### src/rtl/alu_mc_if.sv
// rtl/alu_mc_if.sv - request/result bundle between an alu_mc and its user
// Purpose: carries one request (valid/ready, opcode, operands, shift index)
//   into the block and one result (valid/ready, result word, flags) out.
// Ports (signals):
//   i_valid, i_opcode[3:0], i_wordA/B[WIDTH-1:0], i_shamt[SHW-1:0] : request
//   o_ready                                                        : block idle
//   o_valid, o_result[WIDTH-1:0], o_flag_equal, o_flag_notequal,
//   o_illegal                                                      : result
//   i_ready                                                        : result taken
// Modports: master = requester/consumer side, slave = alu_mc side.
interface alu_mc_if #(
  parameter int WIDTH = 32,
  parameter int SHW   = $clog2(WIDTH)
);
  logic             i_valid;
  logic             o_ready;
  logic [3:0]       i_opcode;
  logic [WIDTH-1:0] i_wordA;
  logic [WIDTH-1:0] i_wordB;
  logic [SHW-1:0]   i_shamt;
  logic             o_valid;
  logic             i_ready;
  logic [WIDTH-1:0] o_result;
  logic             o_flag_equal;
  logic             o_flag_notequal;
  logic             o_illegal;

  modport master (
    output i_valid, i_opcode, i_wordA, i_wordB, i_shamt, i_ready,
    input  o_ready, o_valid, o_result, o_flag_equal, o_flag_notequal, o_illegal
  );

  modport slave (
    input  i_valid, i_opcode, i_wordA, i_wordB, i_shamt, i_ready,
    output o_ready, o_valid, o_result, o_flag_equal, o_flag_notequal, o_illegal
  );
endinterface

### src/rtl/alu_mc.sv
// rtl/alu_mc.sv - multi-cycle ALU with optional shift-add multiply / restoring divide
// Purpose: accepts one operation at a time, returns a registered result and
//   equal/not-equal flags. Opcodes 0x0-0xC finish one cycle after accept.
//   Opcodes 0xD (MUL), 0xE (DIVU), 0xF (REMU) take WIDTH+1 cycles when the
//   macro ALU_MC_MULDIV_EN is defined; otherwise they finish in one cycle
//   with o_result=0 and o_illegal=1.
// Ports:
//   i_clk  : clock, rising edge
//   i_rst  : asynchronous active-high reset
//   bus    : alu_mc_if.slave (request, result and handshake signals)
module alu_mc #(
  parameter int WIDTH = 32,
  parameter int SHW   = $clog2(WIDTH)
) (
  input  logic     i_clk,
  input  logic     i_rst,
  alu_mc_if.slave  bus
);

  typedef enum logic [1:0] {IDLE, BUSY, DONE} state_t;

  localparam logic [WIDTH-1:0] ONE = WIDTH'(1);

  state_t           state_q;
  logic             ready_q;
  logic             valid_q;
  logic [WIDTH-1:0] result_q;
  logic             eq_q;
  logic             ne_q;
  logic             ill_q;

  logic [WIDTH-1:0] alu_d;
  logic [WIDTH-1:0] bit_mask;
  logic             multi_d;

  // Single-cycle datapath, evaluated on the live request inputs.
  // Shifting by >= WIDTH naturally yields zero (or sign fill for SRA).
  always_comb begin
    bit_mask = ONE << bus.i_shamt;
    multi_d  = (bus.i_opcode >= 4'hD);
    alu_d    = '0;
    case (bus.i_opcode)
      4'h0: alu_d = bus.i_wordA + bus.i_wordB;
      4'h1: alu_d = bus.i_wordA - bus.i_wordB;
      4'h2: alu_d = bus.i_wordA & bus.i_wordB;
      4'h3: alu_d = bus.i_wordA | bus.i_wordB;
      4'h4: alu_d = ~(bus.i_wordA | bus.i_wordB);
      4'h5: alu_d = bus.i_wordA ^ bus.i_wordB;
      4'h6: alu_d = bus.i_wordA << bus.i_shamt;
      4'h7: alu_d = bus.i_wordA >> bus.i_shamt;
      4'h8: alu_d = $unsigned($signed(bus.i_wordA) >>> bus.i_shamt);
      4'h9: alu_d[0] = ($signed(bus.i_wordA) < $signed(bus.i_wordB));
      4'hA: alu_d[0] = (bus.i_wordA < bus.i_wordB);
      4'hB: alu_d = bus.i_wordA | bit_mask;
      4'hC: alu_d = bus.i_wordA & ~bit_mask;
      default: alu_d = '0;
    endcase
  end

`ifdef ALU_MC_MULDIV_EN
  localparam logic [SHW-1:0] LAST = SHW'(WIDTH - 1);

  // a_q: multiplicand (MUL) or dividend shifting into quotient (DIV)
  // b_q: multiplier (MUL) or divisor (DIV)
  // acc_q: product accumulator (MUL) or partial remainder (DIV)
  logic [WIDTH-1:0] a_q;
  logic [WIDTH-1:0] b_q;
  logic [WIDTH-1:0] acc_q;
  logic [SHW-1:0]   cnt_q;
  logic [1:0]       kind_q;   // opcode low bits: 01 MUL, 10 DIVU, 11 REMU

  logic [WIDTH-1:0] mul_acc_d;
  logic [WIDTH:0]   rem_shift;
  logic [WIDTH:0]   trial;
  logic [WIDTH-1:0] div_rem_d;
  logic [WIDTH-1:0] div_quo_d;

  // One step of each iterative algorithm. A zero divisor never restores,
  // so the quotient fills with ones and the remainder ends up equal to A.
  always_comb begin
    mul_acc_d = b_q[0] ? (acc_q + a_q) : acc_q;
    rem_shift = {acc_q, a_q[WIDTH-1]};
    trial     = rem_shift - {1'b0, b_q};
    if (trial[WIDTH]) begin
      div_rem_d = rem_shift[WIDTH-1:0];
      div_quo_d = {a_q[WIDTH-2:0], 1'b0};
    end else begin
      div_rem_d = trial[WIDTH-1:0];
      div_quo_d = {a_q[WIDTH-2:0], 1'b1};
    end
  end
`endif

  always_ff @(posedge i_clk or posedge i_rst) begin
    if (i_rst) begin
      state_q  <= IDLE;
      ready_q  <= 1'b1;
      valid_q  <= 1'b0;
      result_q <= '0;
      eq_q     <= 1'b0;
      ne_q     <= 1'b0;
      ill_q    <= 1'b0;
`ifdef ALU_MC_MULDIV_EN
      a_q      <= '0;
      b_q      <= '0;
      acc_q    <= '0;
      cnt_q    <= '0;
      kind_q   <= 2'b00;
`endif
    end else begin
      case (state_q)
        IDLE: begin
          if (bus.i_valid) begin
            ready_q <= 1'b0;
            eq_q    <= (bus.i_wordA == bus.i_wordB);
            ne_q    <= (bus.i_wordA != bus.i_wordB);
`ifdef ALU_MC_MULDIV_EN
            ill_q   <= 1'b0;
            if (multi_d) begin
              state_q <= BUSY;
              a_q     <= bus.i_wordA;
              b_q     <= bus.i_wordB;
              acc_q   <= '0;
              cnt_q   <= '0;
              kind_q  <= bus.i_opcode[1:0];
            end else begin
              state_q  <= DONE;
              valid_q  <= 1'b1;
              result_q <= alu_d;
            end
`else
            state_q  <= DONE;
            valid_q  <= 1'b1;
            result_q <= multi_d ? '0 : alu_d;
            ill_q    <= multi_d;
`endif
          end
        end
`ifdef ALU_MC_MULDIV_EN
        BUSY: begin
          cnt_q <= cnt_q + SHW'(1);
          if (kind_q == 2'b01) begin
            acc_q <= mul_acc_d;
            a_q   <= a_q << 1;
            b_q   <= b_q >> 1;
          end else begin
            acc_q <= div_rem_d;
            a_q   <= div_quo_d;
          end
          if (cnt_q == LAST) begin
            state_q <= DONE;
            valid_q <= 1'b1;
            case (kind_q)
              2'b01:   result_q <= mul_acc_d;
              2'b10:   result_q <= div_quo_d;
              default: result_q <= div_rem_d;
            endcase
          end
        end
`endif
        DONE: begin
          if (bus.i_ready) begin
            state_q <= IDLE;
            valid_q <= 1'b0;
            ready_q <= 1'b1;
          end
        end
        default: begin
          state_q <= IDLE;
          valid_q <= 1'b0;
          ready_q <= 1'b1;
        end
      endcase
    end
  end

  assign bus.o_ready         = ready_q;
  assign bus.o_valid         = valid_q;
  assign bus.o_result        = result_q;
  assign bus.o_flag_equal    = eq_q;
  assign bus.o_flag_notequal = ne_q;
  assign bus.o_illegal       = ill_q;

endmodule

### src/flat_wrapper.sv
// flat-port wrapper written by rule: the top's interface ports become plain ports
module alu_mc_flat 
#(
  parameter int WIDTH = 32,
  parameter int SHW   = $clog2(WIDTH)
)
  (i_clk, i_rst, bus_i_valid, bus_i_opcode, bus_i_wordA, bus_i_wordB, bus_i_shamt, bus_i_ready, bus_o_ready, bus_o_valid, bus_o_result, bus_o_flag_equal, bus_o_flag_notequal, bus_o_illegal);
  alu_mc_if #(.WIDTH(WIDTH), .SHW(SHW)) bus_i ();
  input  logic i_clk;
  input  logic i_rst;
  input wire logic [$bits(bus_i.i_valid)-1:0] bus_i_valid;
  input wire logic [$bits(bus_i.i_opcode)-1:0] bus_i_opcode;
  input wire logic [$bits(bus_i.i_wordA)-1:0] bus_i_wordA;
  input wire logic [$bits(bus_i.i_wordB)-1:0] bus_i_wordB;
  input wire logic [$bits(bus_i.i_shamt)-1:0] bus_i_shamt;
  input wire logic [$bits(bus_i.i_ready)-1:0] bus_i_ready;
  output wire logic [$bits(bus_i.o_ready)-1:0] bus_o_ready;
  output wire logic [$bits(bus_i.o_valid)-1:0] bus_o_valid;
  output wire logic [$bits(bus_i.o_result)-1:0] bus_o_result;
  output wire logic [$bits(bus_i.o_flag_equal)-1:0] bus_o_flag_equal;
  output wire logic [$bits(bus_i.o_flag_notequal)-1:0] bus_o_flag_notequal;
  output wire logic [$bits(bus_i.o_illegal)-1:0] bus_o_illegal;
  assign bus_i.i_valid = bus_i_valid;
  assign bus_i.i_opcode = bus_i_opcode;
  assign bus_i.i_wordA = bus_i_wordA;
  assign bus_i.i_wordB = bus_i_wordB;
  assign bus_i.i_shamt = bus_i_shamt;
  assign bus_i.i_ready = bus_i_ready;
  assign bus_o_ready = bus_i.o_ready;
  assign bus_o_valid = bus_i.o_valid;
  assign bus_o_result = bus_i.o_result;
  assign bus_o_flag_equal = bus_i.o_flag_equal;
  assign bus_o_flag_notequal = bus_i.o_flag_notequal;
  assign bus_o_illegal = bus_i.o_illegal;
  alu_mc #(.WIDTH(WIDTH), .SHW(SHW)) u_core (.i_clk(i_clk), .i_rst(i_rst), .bus(bus_i));
endmodule
### config.mk
export PLATFORM = ihp-sg13g2
export DESIGN_NAME = alu_mc_flat
export DESIGN_NICKNAME = d
export VERILOG_FILES = /design/src/rtl/alu_mc_if.sv /design/src/rtl/alu_mc.sv /design/src/flat_wrapper.sv
export SDC_FILE = /design/constraint.sdc
export NUM_CORES = 1
export LEC_CHECK = 0
export ABC_AREA = 1
export BUFFER_PORTS_ARGS = -buffer_cell sg13g2_buf_2
export CORE_ASPECT_RATIO = 2
export CORE_UTILIZATION = 49
export DETAILED_ROUTE_END_ITERATION = 10
export GPL_TIMING_DRIVEN = 0
export PLACE_DENSITY = 0.7
export SKIP_LAST_GASP = 1
export SYNTH_ARGS = -nofsm -noshare
export SYNTH_HDL_FRONTEND = slang
export SYNTH_SLANG_ARGS = --single-unit
### constraint.sdc
create_clock -name i_clk -period 2.15 [get_ports i_clk]
set_input_delay 0.215 -clock i_clk [delete_from_list [all_inputs] [get_ports i_clk]]
set_output_delay 0.215 -clock i_clk [all_outputs]
set_load 0.1 [all_outputs]
* Yosys cells after proc, flatten, opt, wreduce, memory -nomap -nowiden
Index checks and enable logic that the tools add are counted.
Storage, ports and cells: bits in registers 39, input bits 77, output and inout bits 37
Operators by class: add/subtract/negate cells 2, $lt $le $gt $ge 3, eq/ne operators 17, shifts and indexed selects 4, multiplexer cells 12, bitwise gates (word level) 7, reduce and logical (&&, ||, !) cells 4
Operator list (count):
- 31-bit one-hot mux with 11 select lines | 1
- 32-bit bitwise AND | 2
- 32-bit < comparator | 2
- 32-bit inverter | 2
- 32-bit bitwise OR | 2
- 32-bit adder | 1
- 32-bit == test | 1
- 32-bit 2-to-1 mux | 1
- 32-bit inequality test | 1
- 1-bit by 5-bit left shift with 32-bit output (first input constant) | 1
- 32-bit by 5-bit left shift with 32-bit output | 1
- 32-bit by 5-bit right shift with 32-bit output | 1
- 32-bit by 5-bit >>> shifter with 32-bit output | 1
- 32-bit subtractor | 1
- 32-bit bitwise XOR | 1
- 4-bit == test (second input constant) | 5
- 4-bit by 3-bit == test with 1-bit output (second input constant) | 4
- 1-bit one-hot mux with 13 select lines | 1
- 4-bit by 2-bit == test with 1-bit output (second input constant) | 2
- 4-bit by 1-bit == test with 1-bit output (second input constant) | 1
- 4-bit greater-or-equal comparator (second input constant) | 1
- 4-bit zero test | 1
- 1-bit 2-to-1 mux | 4
- 2-bit 2-to-1 mux | 2
- other kinds (6) | 9

* Longest topological paths before layout
Gate-level depths: netlist of run 1.
depth after elaboration 5, depth in mapped cells 38

* Least setup slack after synthesis of run 1
No wires, ideal clock.
kind input port to flip-flop, start point in bus_i_wordB[1], end point reg u_core.result_q[30], in the netlist u_core.bus.o_result[30], data arrival time 2.159 ns, setup slack -0.133 ns, stages on the path 29, cells stage by stage buf_8 xor2_1 nand2_2 nand2_2 nand2_2 nand2_2 nor2_2 nor2_2 nand2_2 nand2b_2 nand3_1 nand2b_2 nand3_1 nand2b_2 nand3_1 a21oi_2 nand2_2 a21oi_2 nand2_2 nand2_2 nand4_1 nand2_2 nand2_2 nand2_2 nand3_1 nand2_2 xnor2_1 nand2_2 a21oi_2
Between the ends: cells in the longest elaborated chain, start to end 3
Ends and longest elaborated chain:
- start, declared | line flat_wrapper.sv:14 | input wire logic [$bits(bus_i.i_wordB)-1:0] bus_i_wordB;
- 32-bit subtractor / 32-bit adder (equally long branches) | line alu_mc.sv:44, alu_mc.sv:43
- 31-bit one-hot mux with 11 select lines * | line alu_mc.sv:42 | case (bus.i_opcode)
- 32-bit 2-to-1 mux * | line alu_mc.sv:134 | result_q <= multi_d ? '0 : alu_d;
- end signal, assigned | line alu_mc.sv:134
- end, declared | line alu_mc.sv:27 | logic [WIDTH-1:0] result_q;
Every way passes the cells marked *; elsewhere a longest branch is shown, timed or not. A chain may end at the register's enable or synchronous reset.

* Worst setup path in the final report of run 1
start point in bus_i_wordB[1], end point reg u_core.result_q[6], in the netlist u_core.bus.o_result[6]
The elaborated chain is that of the path after synthesis.

==> impl_results.md, run 1 <==
- Hold WS: 0.150 ns
- WL/cell: 36.0 um
- Num rows: 70
- Global-route wire length before repair: 111000 um
- Worst-Skew Late Latency: 0.21 ns
- CTS sink cnt: 37
- FF+latch count, synth: 37
- Run status: finished, violations left
- Crit Path Max Fanout: 3
- Most used cell, CP: buf_1
- Arrival time of the worst setup path: 2.76 ns
- Syn nets: 1879
- Total CTS buffers: 9
- Post-Synthesis Cell Area: 17400 um2
- Max-slew violations: 0
- Pwr Density: 208 nW/um2
- Failing checks: negative setup slack
- Cell taking the most area after synthesis: nand2_1
- Worst slew margin: 81.4%
- RSZ-0062 raised after global routing: true
- Most used DFF post-synth: dfrbpq_1
- Post-DP HPWL: 62800 um
- Aggregate routed wire length: 79300 um
- CTS tree: built
- Setup violators final: 24
- Final min period: 2.68 ns
- Max_cap viols: 0
- Final Total Pwr: 4.49 mW
- Wl on Metal2: 28100 um
- Max Clock Freq: 374 MHz
- Number of global-route vias before repair: 14531
- # IOs: 114
- Hold violation total from the final report: 0
- Critical path required time: 2.23 ns
- Post-CTS Hold Buffers: 0
- Worst-Margin Slew: 0.466 ns
- Initial antenna violation count: 0
- LEAKAGE: 943 nW
- DIE AREA: 50700 um2
- Clock slew at reported path FFs: 0.02 ns
- Largest family of logic cells by synthesized area: simple AND/OR/NAND/NOR gates
- Worst Setup End Kind: flop
- CTS root buf: buf_8
- Post-DRT Antenna Nets: 0
- Synth-to-Final Area Change: 24.3%
- Clock Tree Buf Depth: 2
- Max-fanout violation count: 0
- Post-DR vias/cell: 7.39
- Metal2 usage: 47.6%
- Top cells by area, synth: nand2_1, dfrbpq_1, a21oi_1
- Metal4 wire len: 25200 um
- Distinct cells, synth: 33
- XOR/XNOR Fraction of Synth Area: 1.00%
- Setup TNS: -5.89 ns
- Simple-gate share of the synthesized area: 42.5%
- Global-route usage over all layers: 20.7%
- Setup WS pre-CTS: -1.36 ns
- Fraction of layout cells with a size suffix above 1: 16.1%
- HP Class: primary input to flop
- VDD IR max: 4550 uV
- Critical-path top delay cell: nor4_2
- Number of remaining DRC errors: 0
- N_diodes: 0
- Slowest Stage Delay on Critical Path: 0.24 ns
- FILL cells: 2117
- CP Launch Type: primary input
- Placer Congestion: 0.824
- Mean Syn Cell Area: 9.65 um2
- DRT Pass-1 Iters: 11
- Final setup margin: -0.525 ns
- Worst clock skew: 0.00285 ns
- Util after Layout: 61.6%
- Nets@finish: 2280
- Fin crit share: 124%
- Largest net degree at the start of global routing: 9
- Initial DRC count: 2271
- Well Taps: 0
- Die Span Y: 301 um
- CTS HTree Levels: 3
- Top delay family on crit path: buffers and inverters
- Initial core utilization: 49.6%
- WP buf/inv: 21
- Cells after synthesis: 1802
- Total core area: 35100 um2
- GRT busiest layer: Metal2
- Post-synthesis compound-gate area fraction: 25.6%
- GRT Residual Overflow: 0
- Metal4 Use GR: 18.5%
- WS Path Type: primary input to flop
- Synth top area share: 11.9%
- Metal3 wire length: 24900 um
- Metal3 Track Usage GR: 22.0%
- IO buf count: 71
- Vias: 16288
- Yosys warns: 1
- Die W: 168 um
- Sequential area share after synthesis: 10.4%
- Mux contribution to synthesized area: 3.76%
## what timing repair did
action / in CTS / in global routing
gates resized for setup: 81 / 84
setup endpoints to repair: 32 / 32
cloned: 0 / 0
setup buffers: 267 / 72
pin swaps: 51 / 63
## cells in the mapped netlist (all sizes together), types with 36 or more instances
library cell / n
nand4: 38
mux2: 36
nor2: 235
a22oi: 80
nand2b: 47
nand3: 112
dfrbpq: 37
inv: 252
o21ai: 149
buf: 141
a21oi: 184
nand2: 348
## stage by stage
stage / instances / area, um2
4_1_cts: 2233 / 21400
3_3_place_gp: 1873 / 18100
5_1_grt: 2204 / 21600
2_1_floorplan: 1802 / 17400
3_5_place_dp: 1967 / 18700
6_report: 2204 / 21600
## final cells by class
| type | count | area [um2] | share of cell area [%] |
|---|---|---|---|
| flip-flops and latches | 37 | 1810 | 8.39 |
| clock inverters | 3 | 16.3 | 0.0756 |
| inverters | 252 | 1440 | 6.65 |
| clock buffers | 9 | 386 | 1.79 |
| repair buffers | 391 | 3310 | 15.3 |
| plain buffers | 140 | 1650 | 7.65 |
| multi-input cells | 1372 | 13000 | 60.1 |
## cell usage in the layout, fill, tap and decap left out, types with 14 or more instances in the layout
cell type / count
buf_1: 364
nand2_1: 260
inv_1: 233
nor2_1: 200
a21oi_1: 169
o21ai_1: 149
nand3_1: 112
buf_2: 109
nand2_2: 88
a22oi_1: 80
nand2b_1: 44
nand4_1: 38
dfrbpq_1: 37
mux2_1: 36
nor2_2: 35
buf_8: 31
a221oi_1: 24
buf_4: 21
nor4_1: 20
nor3_1: 16
buf_16: 15
inv_2: 15
a21o_1: 15
a21oi_2: 15
nor2b_1: 14
## worst paths after layout
check	depth (start not counted)	slack, ns	end	from
setup / recovery	35	-0.53	u_core.bus.o_result[6]	bus_i_wordB[1]
hold / removal	2	0.15	u_core.bus.o_valid	bus_i_ready
setup reg to reg	10	-0.01	u_core.bus.o_result[0]	u_core.bus.o_valid
hold reg to reg	2	0.28	u_core.bus.o_result[20]	u_core.bus.o_result[20]
max in group asynchronous	4	1.38	u_core.bus.o_ready	i_rst
min in group asynchronous	3	0.47	u_core.bus.o_valid	i_rst
## layer usage
layer / vias up / part of all wire, %
Metal1: 6817 / -
Metal2: 7211 / 35
Metal3: 1930 / 31
Metal4: 330 / 32
Metal5: - / 1.3
## where the power goes
part           internal, mW  switching [mW]
sequential             1.13          0.0460
combinational         0.754            1.76
clock                 0.574           0.228
## cells by family (layout without fill, tap and decap cells)
logic type,count (synthesis),after routing
DFF,37,37
and+or+nand+nor,872,872
xor gates and xnor gates,12,12
muxes,36,36
buffers and inverters,393,795
AOI/OAI and AO/OA,452,452
## registers in the layout (all words and copies together) (netlist names)
register and flops:
u_core.bus.o_flag_equal 1, u_core.bus.o_ready 1, u_core.bus.o_flag_notequal 1, u_core.bus.o_valid 1, u_core.bus.o_result 32, u_core.bus.o_illegal 1
Note: power is estimated with default switching activity, not from simulation.
==> run 2: changes to the inputs <==
--- a/config.mk
+++ b/config.mk
@@ -5,13 +5,12 @@
 export SDC_FILE = /design/constraint.sdc
 export NUM_CORES = 1
 export LEC_CHECK = 0
-export ABC_AREA = 1
 export BUFFER_PORTS_ARGS = -buffer_cell sg13g2_buf_2
 export CORE_ASPECT_RATIO = 2
 export CORE_UTILIZATION = 49
 export DETAILED_ROUTE_END_ITERATION = 10
 export GPL_TIMING_DRIVEN = 0
-export PLACE_DENSITY = 0.7
+export PLACE_DENSITY = 0.69
 export SKIP_LAST_GASP = 1
 export SYNTH_ARGS = -nofsm -noshare
 export SYNTH_HDL_FRONTEND = slang
==> impl_results.md, run 2 <==
- Run status: finished, violations left
- Failing checks: negative setup slack
- Setup WS pre-CTS: -1.41 ns
- Worst r2r path cells: 11
- Commonest non-fill, non-tap cell in the layout: buf_1
- Util after Layout: 60.4%
- Setup violators final: 23
- Nets@finish: 2270
- Cells after synthesis: 1877
- RSZ-0062 raised after global routing: true
- CTS sink cnt: 37
- Most frequent cells in the layout: buf_1, o21ai_1, nor2_1, nand2_1, a21oi_1
- Distinct cells, synth: 40
- Number of global-route vias before repair: 15051
- Number of flip-flops under the largest register name: 32
- Post-DP HPWL: 73000 um
- Dpl cell area: 21800 um2
- Critical path required time: 2.17 ns
- HP Class: primary input to flop
- Aggregate routed wire length: 88900 um
- WS Path Type: primary input to flop
- Global-route wire length before repair: 122000 um
- Most used DFF post-synth: dfrbpq_1
- GRT Residual Overflow: 0
- Sequential power share: 23.4%
- Clock slew at reported path FFs: 0.02 ns
- Hold violation total from the final report: 0
- CTS HTree Levels: 3
- Reg2Reg Setup Slack: 0.03 ns
- Largest net degree at the start of global routing: 9
- Placer Congestion: 0.802
- Switching power: 2.30 mW
- Synth-to-Final Area Change: 21.0%
- Final setup margin: -0.300 ns
- Top cells by area, synth: o21ai_1, mux2_1, dfrbpq_1
- CTS tree: built
- Post-DR vias/cell: 7.92
- Fraction of layout cells with a size suffix above 1: 13.9%
- # IOs: 114
- Most used cell, CP: buf_1
- Arrival time of the worst setup path: 2.47 ns
- Crit Path Max Fanout: 8
- Number of remaining DRC errors: 0
- Final Total Pwr: 5.00 mW
- Max-fanout violation count: 0
- Final min period: 2.45 ns
- IO buf count: 48
- Critical Path Source: bus_i_shamt[4]
- Worst clock skew: 0.00652 ns
- Die Span Y: 322 um
- Critical R2R Capture: u_core.bus.o_result[26]
- CP Cell Sequence: buf_1, buf_1, buf_1, buf_1, buf_1, buf_1, buf_1, buf_1, buf_2, o21ai_1, a221oi_1, a21oi_1
- Internal Power: 2.70 mW
- Sequential area share after synthesis: 8.96%
- Yosys warns: 1
- WL/cell: 40.5 um
- Fin cells: 2194
- Switching Share: 45.9%
- DIE AREA: 57600 um2
- Setup crit end: u_core.bus.o_result[25]
- Worst slew margin: 75.6%
- Combinational power share: 58.3%
- Die W: 179 um
- Cell taking the most area after synthesis: o21ai_1
- Initial core utilization: 49.9%
- CTS root buf: buf_16
- Max-slew violations: 0
- Clk pwr share: 18.3%
- Critical-path top delay cell: a221oi_1
- Slowest Stage Delay on Critical Path: 0.42 ns
- Initial DRC count: 2799
- Worst-Margin Slew: 0.611 ns
- Syn nets: 1954
- Well Taps: 0
- CP Launch Type: primary input
- Synth top cells by count: o21ai_1, nor2_1, nand2_1, buf_1, a21oi_1
- VDD IR max: 8370 uV
- FILL cells: 2439
- Synth top area share: 11.6%
- Max_cap viols: 0
- Total CTS buffers: 9
- FF+latch count, synth: 37
- Setup TNS: -1.99 ns
- Clock Tree Buf Depth: 2
- Pwr Density: 204 nW/um2
- Post-route cell area: 24500 um2
- DRT Pass-1 Iters: 8
- LEAKAGE: 1130 nW
- Total core area: 40600 um2
- Num rows: 75
- Post-Synthesis Cell Area: 20200 um2
- Critical R2R Launch: u_core.bus.o_valid
- Count leader, synth: o21ai_1
- Global-route usage over all layers: 20.0%
- Initial antenna violation count: 0
- Dpl cells: 2077
- Hold WS: 0.188 ns
- N_diodes: 0
- Max Clock Freq: 408 MHz
- Worst Setup End Kind: flop
- Worst-Skew Late Latency: 0.17 ns
- Fin crit share: 114%
- Vias: 17385
- Post-DRT Antenna Nets: 0
- Mean Syn Cell Area: 10.8 um2
[run 2: cell types whose count changed after synthesis, moves of 27 or more]
cell | before | now
nand2_1 | 284 | 188
buf_2 | 0 | 50
nand3_1 | 112 | 70
mux2_1 | 36 | 106
buf_1 | 111 | 166
o21ai_1 | 149 | 259
nor3_1 | 21 | 56
xor2_1 | 1 | 37
inv_1 | 239 | 90
or2_1 | 1 | 28
a221oi_1 | 24 | 59
nand2_2 | 64 | 1
[run 2: final cells by class]
class	count	area (um2)	share of cell area, %
Clock inverter	3	16.3	0.0667
Buffer	232	2510	10.3
Sequential cell	37	1810	7.41
Inverter	92	539	2.20
Clock buffer	9	408	1.67
Multi-Input combinational cell	1504	15900	65.0
Timing Repair Buffer	317	3270	13.4
[run 2: logic make-up after synthesis]
kind of cell / count (synthesis) / share of synthesized area (%)
AND/OR/NAND/NOR: 739 / 31.3
AO/OA/AOI/OAI: 568 / 28.1
buffers and inverters: 336 / 13.5
multiplexers: 124 / 12.9
XOR/XNOR: 73 / 5.24
flip-flops: 37 / 8.96
[run 2: power by group through the flow]
stage / Clock (mW) / Sequential, mW / Combinational, mW
6_report: 0.914 / 1.17 / 2.92
5_1_grt: 0.955 / 1.18 / 3.03
3_5_place_dp: 0 / 1.18 / 2.59
2_1_floorplan: 0 / 1.72 / 1.30
3_3_place_gp: 0 / 1.17 / 2.48
4_1_cts: 0.930 / 1.17 / 2.74
[run 2: critical path: cells and delay by family]
kind	cells	cell delay, ns
buf+inv	9	1.58
compound gates	3	0.68
[run 2: worst min path at each step]
stage,start,end,slack [ns],cells past startpoint
2_1_floorplan,bus_i_ready,u_core.bus.o_valid,0.29,1
3_3_place_gp,u_core.bus.o_result[12],u_core.bus.o_result[12],0.28,2
3_5_place_dp,u_core.bus.o_result[12],u_core.bus.o_result[12],0.28,2
4_1_cts,bus_i_ready,u_core.bus.o_valid,0.15,2
5_1_grt,bus_i_ready,u_core.bus.o_valid,0.16,2
6_report,bus_i_ready,u_core.bus.o_valid,0.19,2
[run 2: metal layers]
layer   part of all wire (%)  wire length [um]  vias up  track usage [%]
Metal2                    37             32800     7822             46.6
Metal3                    31             28000     2041             22.3
Metal5                   1.8              1590        -            0.106
Metal1                     -                 -     7212                -
Metal4                    30             26600      310             14.8
[run 2: what timing repair did]
item	in CTS	in global routing
hold buffers	0	0
gates resized for setup	173	93
setup buffers	87	45
gates cloned	0	0
endpoints found under the setup margin	32	30
pin swaps	62	60
